===== src/rtl/preset_sequencer.sv =====
// Preload sequencer: walks a captured init word bit by bit, pulsing each bit's set or reset line.
// Latency: first pulse appears the cycle after the accepted start; done follows WIDTH*(PULSE+GAP) busy cycles.
// Backpressure: none; start is honoured only in IDLE, and abort returns to IDLE on the next edge.
//
// Ports:
//   clk, rst_n     - clock, asynchronous active-low reset
//   start, abort   - begin a preload (IDLE only) / abandon one in progress (PULSE/GAP only)
//   init_value     - pattern captured on the accepted start edge
//   s_out, r_out   - per-bit set/reset pulses to the flip-flop bank (at most one line high)
//   busy, done     - sequence in progress / one-cycle completion strobe
//   bit_idx        - bit currently being pulsed or gapped
module preset_sequencer #(
  parameter int WIDTH        = 8,
  parameter int PULSE_CYCLES = 2,
  parameter int GAP_CYCLES   = 1,
  parameter int IDX_W        = (WIDTH > 1) ? $clog2(WIDTH) : 1
) (
  input  logic             clk,
  input  logic             rst_n,
  input  logic             start,
  input  logic             abort,
  input  logic [WIDTH-1:0] init_value,
  output logic [WIDTH-1:0] s_out,
  output logic [WIDTH-1:0] r_out,
  output logic             busy,
  output logic             done,
  output logic [IDX_W-1:0] bit_idx
);

  localparam int CNT_MAX = (PULSE_CYCLES > GAP_CYCLES) ? PULSE_CYCLES : GAP_CYCLES;
  localparam int CNT_W   = (CNT_MAX > 1) ? $clog2(CNT_MAX) : 1;
  localparam logic [CNT_W-1:0] P_LAST   = CNT_W'(PULSE_CYCLES - 1);
  localparam logic [CNT_W-1:0] G_LAST   = CNT_W'(GAP_CYCLES - 1);
  localparam logic [IDX_W-1:0] IDX_LAST = IDX_W'(WIDTH - 1);

  typedef enum logic [1:0] {S_IDLE, S_PULSE, S_GAP, S_DONE} state_t;

  state_t           state, state_n;
  logic [WIDTH-1:0] cap, cap_n;
  logic [CNT_W-1:0] cnt, cnt_n;
  logic [IDX_W-1:0] idx_n;
  logic [WIDTH-1:0] onehot, s_n, r_n;
  logic             busy_n, done_n;

  always_ff @(posedge clk or negedge rst_n) begin
    if (!rst_n) begin
      state   <= S_IDLE;
      cap     <= '0;
      cnt     <= '0;
      bit_idx <= '0;
      s_out   <= '0;
      r_out   <= '0;
      busy    <= 1'b0;
      done    <= 1'b0;
    end else begin
      state   <= state_n;
      cap     <= cap_n;
      cnt     <= cnt_n;
      bit_idx <= idx_n;
      s_out   <= s_n;
      r_out   <= r_n;
      busy    <= busy_n;
      done    <= done_n;
    end
  end

  // Outputs are decoded from the *next* state so that every output is a
  // flop, yet the first pulse still lands in the cycle right after start.
  always_comb begin
    state_n = state;
    cap_n   = cap;
    cnt_n   = cnt;
    idx_n   = bit_idx;

    case (state)
      S_IDLE: begin
        if (start) begin
          cap_n   = init_value;
          cnt_n   = '0;
          idx_n   = '0;
          state_n = S_PULSE;
        end
      end
      S_PULSE: begin
        if (abort) begin
          cnt_n   = '0;
          idx_n   = '0;
          state_n = S_IDLE;
        end else if (cnt == P_LAST) begin
          cnt_n   = '0;
          state_n = S_GAP;
        end else begin
          cnt_n = cnt + 1'b1;
        end
      end
      S_GAP: begin
        if (abort) begin
          cnt_n   = '0;
          idx_n   = '0;
          state_n = S_IDLE;
        end else if (cnt == G_LAST) begin
          cnt_n = '0;
          if (bit_idx == IDX_LAST) begin
            idx_n   = '0;
            state_n = S_DONE;
          end else begin
            idx_n   = bit_idx + 1'b1;
            state_n = S_PULSE;
          end
        end else begin
          cnt_n = cnt + 1'b1;
        end
      end
      S_DONE:  state_n = S_IDLE;
      default: state_n = S_IDLE;
    endcase

    onehot        = '0;
    onehot[idx_n] = 1'b1;
    s_n    = (state_n == S_PULSE) ? (onehot &  cap_n) : '0;
    r_n    = (state_n == S_PULSE) ? (onehot & ~cap_n) : '0;
    busy_n = (state_n == S_PULSE) || (state_n == S_GAP);
    done_n = (state_n == S_DONE);
  end

endmodule

===== config.mk =====
export PLATFORM = ihp-sg13g2
export DESIGN_NAME = preset_sequencer
export DESIGN_NICKNAME = d
export VERILOG_FILES = /design/src/rtl/preset_sequencer.sv
export SDC_FILE = /design/constraint.sdc
export NUM_CORES = 1
export LEC_CHECK = 0
export BUFFER_PORTS_ARGS = -buffer_cell sg13g2_buf_2
export CORE_UTILIZATION = 30
export CTS_BUF_LIST = sg13g2_buf_2 sg13g2_buf_4 sg13g2_buf_8
export CTS_CLUSTER_SIZE = 6
export DETAILED_ROUTE_END_ITERATION = 8
export PLACE_DENSITY = 0.58
export SLEW_MARGIN = 20
export SYNTH_ARGS = -nofsm -noshare
export SYNTH_HDL_FRONTEND = slang
export SYNTH_SLANG_ARGS = --single-unit

===== constraint.sdc =====
create_clock -name clk -period 1.4 [get_ports clk]
set_clock_uncertainty 0.15 [all_clocks]
set_input_delay 0.21 -clock clk [delete_from_list [all_inputs] [get_ports clk]]
set_output_delay 0.21 -clock clk [all_outputs]
set_load 0.1 [all_outputs]

==> flow_summary.json, run 1 <==
{
  "synth.distinct_cells": 26,
  "routed.top_layer": "Metal4",
  "worst_pin_slew_ps": 283,
  "io_buffers": 32,
  "drc_errors": 0,
  "areaGrowthSynthToFinish_pct": 19.3,
  "cts_root_buf": "buf_4",
  "nWellTaps": 0,
  "htree_levels": 3,
  "via_per_inst": 5.60,
  "dpl_worst_slack_ps": 33.7,
  "fin_nets": 182,
  "ioPinCount": 33,
  "grt_antenna_before_repair": 0,
  "cts_tree": "done",
  "seq_area_frac_synth_pct": 62.1,
  "die-area_mm2": 0.0161,
  "track_usage_pct": 4.21,
  "power.total_mw": 2.76,
  "postRouteAntennaNets": 0,
  "grt_pass1_wl_mm": 6.93,
  "coreArea_mm2": 0.00793,
  "syn_inst": 119,
  "synth.cell_area_mm2": 0.00253,
  "dr_wl_metal4_um": 13,
  "vias": 974,
  "fanout_violations": 0,
  "synthTopCellsByArea": "dfrbpq_1, mux2_1, nor3_1",
  "pwr_density_cell_mw_per_mm2": 916,
  "layout_worst_path_cycle_share_pct": 93.3,
  "start_util_pct": 31.9,
  "maxClockFrequency_ghz": 0.766,
  "setup-violations-final": 0,
  "synth_top_area_share_pct": 62.1,
  "fp.dieW_um": 127,
  "dr.pass1.iters": 4,
  "crit_type": "flip-flop to flip-flop",
  "stdcell_count": 174,
  "maxSlewViolCount": 0,
  "fp-row-count": 23,
  "numCtsBuffers": 9,
  "vdd_ir_drop_max_v": 0.00691,
  "power.leakage_nw": 320,
  "finalSetupTns_ps": 0,
  "antenna_cells": 0,
  "status": "finished, final reports clean",
  "dp.cells": 158,
  "critPathRequiredTime_ps": 1330,
  "hold_path_class": "input port to flip-flop",
  "wl_metal3_mm": 1.88,
  "routedWlPerCell_um": 26.2,
  "finalHoldViolCount": 0,
  "yosys_register_bits": 32,
  "grt_pass1_vias": 1013,
  "critPathCaptureType": "flip-flop",
  "clock_path_buffers": 2,
  "clk_pin_slew_ps": 40,
  "dpl.hpwl_mm": 3.49,
  "syn_avg_cell_area_um2": 21.2,
  "fin_crit_ps": 1310,
  "clock_latency_ps": 230,
  "drtIter0Drc": 53,
  "slew_headroom_pct": 88.7,
  "setup_ws_ps": 94.0,
  "critPathMaxFanout": 8,
  "synth_area_leader_cell": "dfrbpq_1",
  "ys.flop_type": "dfrbpq_1",
  "dieHeight_um": 127,
  "syn_nets": 131,
  "drt-total-wl_mm": 4.56,
  "startpoint_type": "flip-flop",
  "worst-endpoint-arrival_ps": 1230,
  "maxCapViolCount": 0,
  "yosysWarnings": 1,
  "cts.sinks": 32,
  "gp_congestion": 0.460,
  "grt_max_degree": 9,
  "metal2Wirelength_mm": 2.66,
  "drive_gt1_share_pct": 36.2,
  "rsz0062_at_grt": "no",
  "overflow": 0
}
## cells by family (layout without fill, tap and decap cells)
family / Yosys count / count (layout) / synth area share, %
AO/OA/AOI/OAI: 18 / 18 / 7.68
multiplexers: 8 / 8 / 5.75
AND/OR/NAND/NOR: 43 / 43 / 16.6
XOR/XNOR: 2 / 2 / 1.15
flip-flops: 32 / 32 / 62.1
buffers and inverters: 16 / 71 / 6.75
## worst max-delay path, cell delays in order (launching register included)
cell and delay, ps:
dfrbpq_1 250, buf_1 120, a221oi_1 170, o21ai_1 120, nand2b_2 130, buf_4 100, nor3_1 130
## power by group
group          switching, mW  internal, mW
sequential            0.0651          1.50
combinational          0.406         0.238
clock                  0.229         0.316
total                  0.701          2.06
## flip-flops by register name, summed over array words and instances, names as in the netlist
name	cells
r_out	8
done	1
cnt	1
state	2
busy	1
cap	8
s_out	8
bit_idx	3
## Yosys cell counts (2+ instances only)
cell,count
nor2_1,4
a21o_1,4
mux2_1,8
nor4_1,2
xor2_1,2
a21oi_1,5
o21ai_1,4
inv_1,13
dfrbpq_1,32
nand2_1,6
a221oi_1,2
nor2b_1,3
nand2b_2,3
buf_16,2
and2_1,2
a22oi_1,3
nor3_1,15
## final timing paths
| path | startpoint | endpoint | slack, ps | depth (start not counted) |
|---|---|---|---|---|
| worst min-delay path | abort | busy | 50 | 2 |
| worst min register to register | cap[5] | cap[5] | 190 | 1 |
| worst max-delay path | state[0] | r_out[4] | 90 | 6 |
| min in group asynchronous | rst_n | cnt | 80 | 1 |
| max in group asynchronous | rst_n | r_out[4] | 680 | 3 |
| worst max register to register | state[0] | r_out[4] | 90 | 6 |
## layer usage
layer	up-vias	GRT usage, %
Metal1	540	-
Metal2	426	11.2
Metal3	8	6.24
Metal4	0	0
Metal5	-	0
## area by class of cell
class | instances | area, um^2
Timing Repair Buffer | 43 | 390
Inverter | 13 | 70.8
Clock buffer | 15 | 185
Sequential cell | 32 | 1570
Multi-Input combinational cell | 71 | 793
Fill cell | 515 | 4920
## layout by cell type, fill, tap and decap left out, types with 4 or more instances in the layout
cell type and n:
buf_2 41, o21ai_1 4, buf_4 11, dfrbpq_1 29, a21o_1 4, nor3_1 15
nor2_1 4, inv_1 13, nand2_1 6, a21oi_1 4, buf_1 6, mux2_1 8
## what timing repair did
action / CTS / global route
setup endpoints to repair: 0 / 16
setup buffers: 0 / 1
resized for setup: 0 / 3
hold buffers: 0 / 0
## stage by stage
step | area (um^2) | utilization, % | hold slack [ps]
after floorplan | 2530 | - | 141
after CTS | 2990 | 37.7 | 41.9
after detailed placement | 2800 | 35.4 | 176
after global routing | 3010 | 38.0 | 34.2
final | 3010 | 38.0 | 47.6
after global placement | 2800 | 35.4 | 176
(Power assumes the default switching activity.)
==> run 2: changes to the inputs <==
--- a/constraint.sdc
+++ b/constraint.sdc
@@ -4,2 +4,2 @@
 set_output_delay 0.21 -clock clk [all_outputs]
-set_load 0.1 [all_outputs]
+set_load 0.05 [all_outputs]
==> run 2 against run 1 <==
  * Die area unchanged
  * Clock power decreased by 22%
  * Sequential share of layout area increased by 0.16 points
  * Register-to-register slack about the same
  * Combinational power decreased by 12%
  * Largest power group unchanged
==> flow_summary.json, run 2 (same netlist as run 1, synthesis figures left out) <==
{
  "status": "finished, final reports clean",
  "cts_root_buf": "buf_4",
  "grt_pass1_wl_mm": 6.68,
  "grt_antenna_before_repair": 0,
  "dr.pass1.iters": 4,
  "drtIter0Drc": 75,
  "setup-violations-final": 0,
  "critPathMaxFanout": 7,
  "die-area_mm2": 0.0161,
  "clk_pin_slew_ps": 40,
  "multiInputGateArea_um2": 798,
  "worst-endpoint-arrival_ps": 1250,
  "critPathRequiredTime_ps": 1330,
  "critPathCaptureType": "flip-flop",
  "maxSlewViolCount": 0,
  "cts_tree": "done",
  "start_util_pct": 31.9,
  "nWellTaps": 0,
  "gp_congestion": 0.467,
  "layout_common_cells": "buf_2, dfrbpq_1, nor3_1",
  "drt-total-wl_mm": 4.38,
  "fillers": 503,
  "holdPathEnd": "busy",
  "layout_worst_path_cycle_share_pct": 94.3,
  "vias": 1031,
  "metal2Wirelength_mm": 2.26,
  "dieHeight_um": 127,
  "rsz0062_at_grt": "no",
  "dr_wl_metal4_um": 108,
  "worst-r2r-setup-slack_ps": 80,
  "cts.sinks": 32,
  "coreArea_mm2": 0.00793,
  "drive_gt1_share_pct": 31.8,
  "fanout_violations": 0,
  "antenna_cells": 0,
  "track_usage_pct": 4.02,
  "via_per_inst": 5.96,
  "reg_top3": "cap x8, r_out x8, s_out x8",
  "worst_pin_slew_ps": 333,
  "clock_latency_ps": 220,
  "final_common_cell": "buf_2",
  "clock_path_buffers": 2,
  "rr_endpoint": "r_out[5]",
  "ioPinCount": 33,
  "power.leakage_nw": 321,
  "hold_path_class": "input port to flip-flop",
  "fin_crit_ps": 1320,
  "crit_type": "flip-flop to flip-flop",
  "seq_area_mm2": 0.00157,
  "drc_errors": 0,
  "maxClockFrequency_ghz": 0.757,
  "fp.dieW_um": 127,
  "fp-row-count": 23,
  "finalHoldViolCount": 0,
  "dpl.hpwl_mm": 3.42,
  "htree_levels": 3,
  "pwr_density_cell_mw_per_mm2": 854,
  "whs_path_depth": 2,
  "maxCapViolCount": 0,
  "rr_worst_depth": 7,
  "wl_metal3_mm": 2.02,
  "slew_headroom_pct": 86.7,
  "startpoint_type": "flip-flop",
  "fin_hold_ws_ps": 50.0,
  "postRouteAntennaNets": 0,
  "numCtsBuffers": 9,
  "reg2reg_from": "state[1]",
  "hold_start": "abort",
  "grt_max_degree": 9,
  "areaGrowthSynthToFinish_pct": 18.6,
  "overflow": 0,
  "io_buffers": 32,
  "finalSetupTns_ps": 0,
  "vdd_ir_drop_max_v": 0.00626,
  "routedWlPerCell_um": 25.3,
  "grt_pass1_vias": 1065,
  "fin_nets": 187
}
run 2: changes by cell type in the layout (fill, tap and decap cells not counted), sizes merged:
| cell | previous run | this run |
|---|---|---|
| buf | 58 | 57 |
run 2: where the power goes:
part	total (mW)	internal (mW)	switching, mW
combinational	0.567	0.242	0.325
clock	0.428	0.234	0.194
sequential	1.56	1.50	0.0594
total	2.56	1.98	0.578
run 2: cell type report:
class / count / area share, %
flip-flops and latches: 32 / 52.4
multi-input cells: 71 / 26.7
repair buffers: 48 / 14.2
clock buffers: 9 / 4.36
inverters: 13 / 2.36
run 2: timing repair:
action                                  in CTS  in global routing
endpoints found under the hold margin        0                  0
gates resized for setup                      0                  3
endpoints found under the setup margin       0                 12
hold buffers                                 0                  0
setup buffers                                0                  3
run 2: layer usage:
layer   vias to the layer above  GRT usage, %  part of all wire [%]
Metal5                        -             0                     0
Metal4                        0             0                   2.5
Metal3                       23          6.51                    46
Metal2                      463          9.97                    51
Metal1                      545             -                     -
run 2: per-stage QoR:
stage,cells,setup WS [ps],instance area (um^2),power (mW),util [%]
after floorplan,119,58.9,2530,2.04,-
after global placement,161,97.4,2810,2.11,35.5
after detailed placement,161,32.8,2810,2.12,35.5
after CTS,170,15.3,2940,2.55,37.1
after global routing,173,6.23,3000,2.68,37.8
final,173,79.3,3000,2.56,37.8
run 2: worst max-delay path by stage:
stage	cells after the start	from	endpoint
floorplan	5	bit_idx[0]	r_out[7]
finish	7	state[1]	r_out[5]
global route	7	state[0]	r_out[2]
CTS	6	state[1]	r_out[3]
global placement	6	abort	r_out[2]
detailed placement	6	state[1]	r_out[3]
run 2: critical path: stages (launching register included):
cell	delay [ps]
dfrbpq_2	220
buf_2	110
nor3_2	140
a221oi_1	70
o21ai_1	170
nand2_2	110
buf_4	120
nor3_1	100
==> run 3: changes to the inputs <==
--- a/config.mk
+++ b/config.mk
@@ -8,3 +8,3 @@
 export BUFFER_PORTS_ARGS = -buffer_cell sg13g2_buf_2
-export CORE_UTILIZATION = 30
+export CORE_UTILIZATION = 40
 export CTS_BUF_LIST = sg13g2_buf_2 sg13g2_buf_4 sg13g2_buf_8
@@ -12,3 +12,3 @@
 export DETAILED_ROUTE_END_ITERATION = 8
-export PLACE_DENSITY = 0.58
+export PLACE_DENSITY = 0.71
 export SLEW_MARGIN = 20
==> constraint.sdc (replaced) <==
create_clock -name clk -period 1.4 [get_ports clk]
set_clock_uncertainty 0.15 [all_clocks]
set_input_delay 0.14 -clock clk [delete_from_list [all_inputs] [get_ports clk]]
set_output_delay 0.14 -clock clk [all_outputs]
set_load 0.05 [all_outputs]
==> run 3 against run 2 <==
  * First-iteration DRC count is 31% higher
  * Die area is 18% lower
  * Critical path type unchanged
  * Hold slack worse by 45 ps
  * Fmax is 1.0% higher
  * Final area is 3.5% higher
  * Largest cell class unchanged
  * Critical endpoint is now r_out[0]
  * Largest power group unchanged
  * Via count is 3.0% higher
==> flow_summary.json, run 3 (same netlist as run 1, synthesis figures left out) <==
{
  "grt_pass1_wl_mm": 6.91,
  "holdPathEnd": "cap[0]",
  "rr_endpoint": "r_out[0]",
  "postRouteAntennaNets": 0,
  "setup-violations-final": 0,
  "cts_root_buf": "buf_4",
  "dieHeight_um": 114,
  "critPathCaptureType": "flip-flop",
  "maxCapViolCount": 0,
  "rr_worst_depth": 6,
  "die-area_mm2": 0.0131,
  "status": "finished, final reports clean",
  "hold_start": "init_value[0]",
  "whs_path_depth": 2,
  "clk_pin_slew_ps": 40,
  "maxSlewViolCount": 0,
  "critPathMaxFanout": 8,
  "ioPinCount": 33,
  "htree_levels": 3,
  "vdd_ir_drop_max_v": 0.00325,
  "cp_slowest_cell": "dfrbpq_1",
  "layout_worst_path_cycle_share_pct": 93.4,
  "reg2reg_from": "cnt",
  "grt_antenna_before_repair": 0,
  "nWellTaps": 0,
  "vias": 1062,
  "maxClockFrequency_ghz": 0.765,
  "worst_pin_slew_ps": 310,
  "finalSetupTns_ps": 0,
  "areaGrowthSynthToFinish_pct": 22.7,
  "fp.dieW_um": 114,
  "hold_path_class": "input port to flip-flop",
  "final_common_cell": "buf_2",
  "cp_cell_sequence": "a21o_1 -> a221oi_1 -> o21ai_1 -> nand2b_2 -> buf_8 -> nor3_1",
  "drive_gt1_share_pct": 30.0,
  "fin_nets": 194,
  "worst-r2r-setup-slack_ps": 90,
  "power.leakage_nw": 197,
  "drtIter0Drc": 98,
  "grt_pass1_vias": 1048,
  "cts_tree": "done",
  "crit_type": "flip-flop to flip-flop",
  "fin_crit_ps": 1310,
  "start_util_pct": 42.2,
  "drc_errors": 0,
  "coreArea_mm2": 0.00599,
  "startpoint_type": "flip-flop",
  "critPathRequiredTime_ps": 1320,
  "io_buffers": 32,
  "track_usage_pct": 4.97,
  "dpl.hpwl_mm": 3.29,
  "numCtsBuffers": 9,
  "overflow": 0,
  "slew_headroom_pct": 87.6,
  "worst-endpoint-arrival_ps": 1230,
  "clock_path_buffers": 2,
  "reg_top3": "cap x8, r_out x8, s_out x8",
  "layout_common_cells": "buf_2, dfrbpq_1, nor3_1",
  "fp-row-count": 20,
  "gp_congestion": 0.455,
  "fanout_violations": 0,
  "routedWlPerCell_um": 25.0,
  "fin_hold_ws_ps": 4.58,
  "pwr_density_cell_mw_per_mm2": 847,
  "dr.pass1.iters": 4,
  "drt-total-wl_mm": 4.49,
  "grt_max_degree": 9,
  "cts.sinks": 32,
  "clock_latency_ps": 220,
  "antenna_cells": 0,
  "finalHoldViolCount": 0,
  "cpPeakStageDelay_ps": 230,
  "via_per_inst": 5.90
}
## run 3: cell types whose count changed in the layout (fill, tap and decap cells not counted)
cell | previous run | this run
dfrbpq_2 | 1 | 2
dlygate4sd3_1 | 0 | 5
nor4_1 | 1 | 2
dfrbpq_1 | 31 | 30
buf_4 | 11 | 9
buf_8 | 0 | 2
nor4_2 | 2 | 1
buf_2 | 35 | 34
buf_1 | 11 | 14
## run 3: final cells by class
cell class              count  area, um^2
fillers                   343        2890
multi-input cells          71         787
repair buffers             55         539
flip-flops and latches     32        1570
inverters                  13        70.8
clock buffers               9         131
## run 3: worst max-delay path, delay by kind of cell (launching register included)
family	cells	cell delay (ps)
buffers and inverters	1	100
AO/OA/AOI/OAI	3	410
flip-flops	1	230
AND/OR/NAND/NOR	2	270
## run 3: worst max-delay path by stage
stage,startpoint,to,slack [ps],cells after the start
2_1_floorplan,bit_idx[0],r_out[7],60,5
3_3_place_gp,state[0],r_out[2],140,6
3_5_place_dp,state[1],r_out[3],60,6
4_1_cts,state[0],r_out[0],40,6
5_1_grt,state[1],r_out[7],-10,6
6_report,cnt,r_out[0],90,6
## run 3: stage by stage
stage / cells / utilization (%) / setup WS, ps / cell area [um^2] / total power [mW]
after floorplan: 119 / - / 58.9 / 2530 / 2.04
after global placement: 159 / 46.7 / 136 / 2800 / 2.10
after detailed placement: 159 / 46.7 / 62.9 / 2800 / 2.13
after CTS: 171 / 49.7 / 40.5 / 2980 / 2.56
after global routing: 180 / 51.8 / -11.4 / 3100 / 2.73
final: 180 / 51.8 / 92.5 / 3100 / 2.62
## run 3: power breakdown
| part | internal [mW] | total [mW] | switching [mW] |
|---|---|---|---|
| Combinational | 0.283 | 0.625 | 0.342 |
| Clock | 0.234 | 0.430 | 0.196 |
| Sequential | 1.51 | 1.57 | 0.0626 |
| Total | 2.02 | 2.62 | 0.600 |
## run 3: repair_timing
item | CTS | global route
setup endpoints to repair | 0 | 16
setup buffers | 0 | 7
endpoints found under the hold margin | 4 | 2
hold buffers | 3 | 2
gates resized for setup | 0 | 6
## run 3: routing by layer
layer / global-route usage [%] / routed length [um] / vias to the layer above
Metal3: 7.14 / 1870 / 27
Metal2: 13.5 / 2500 / 473
Metal1: - / - / 562
Metal4: 0 / 122 / 0
Metal5: 0 / 0 / -
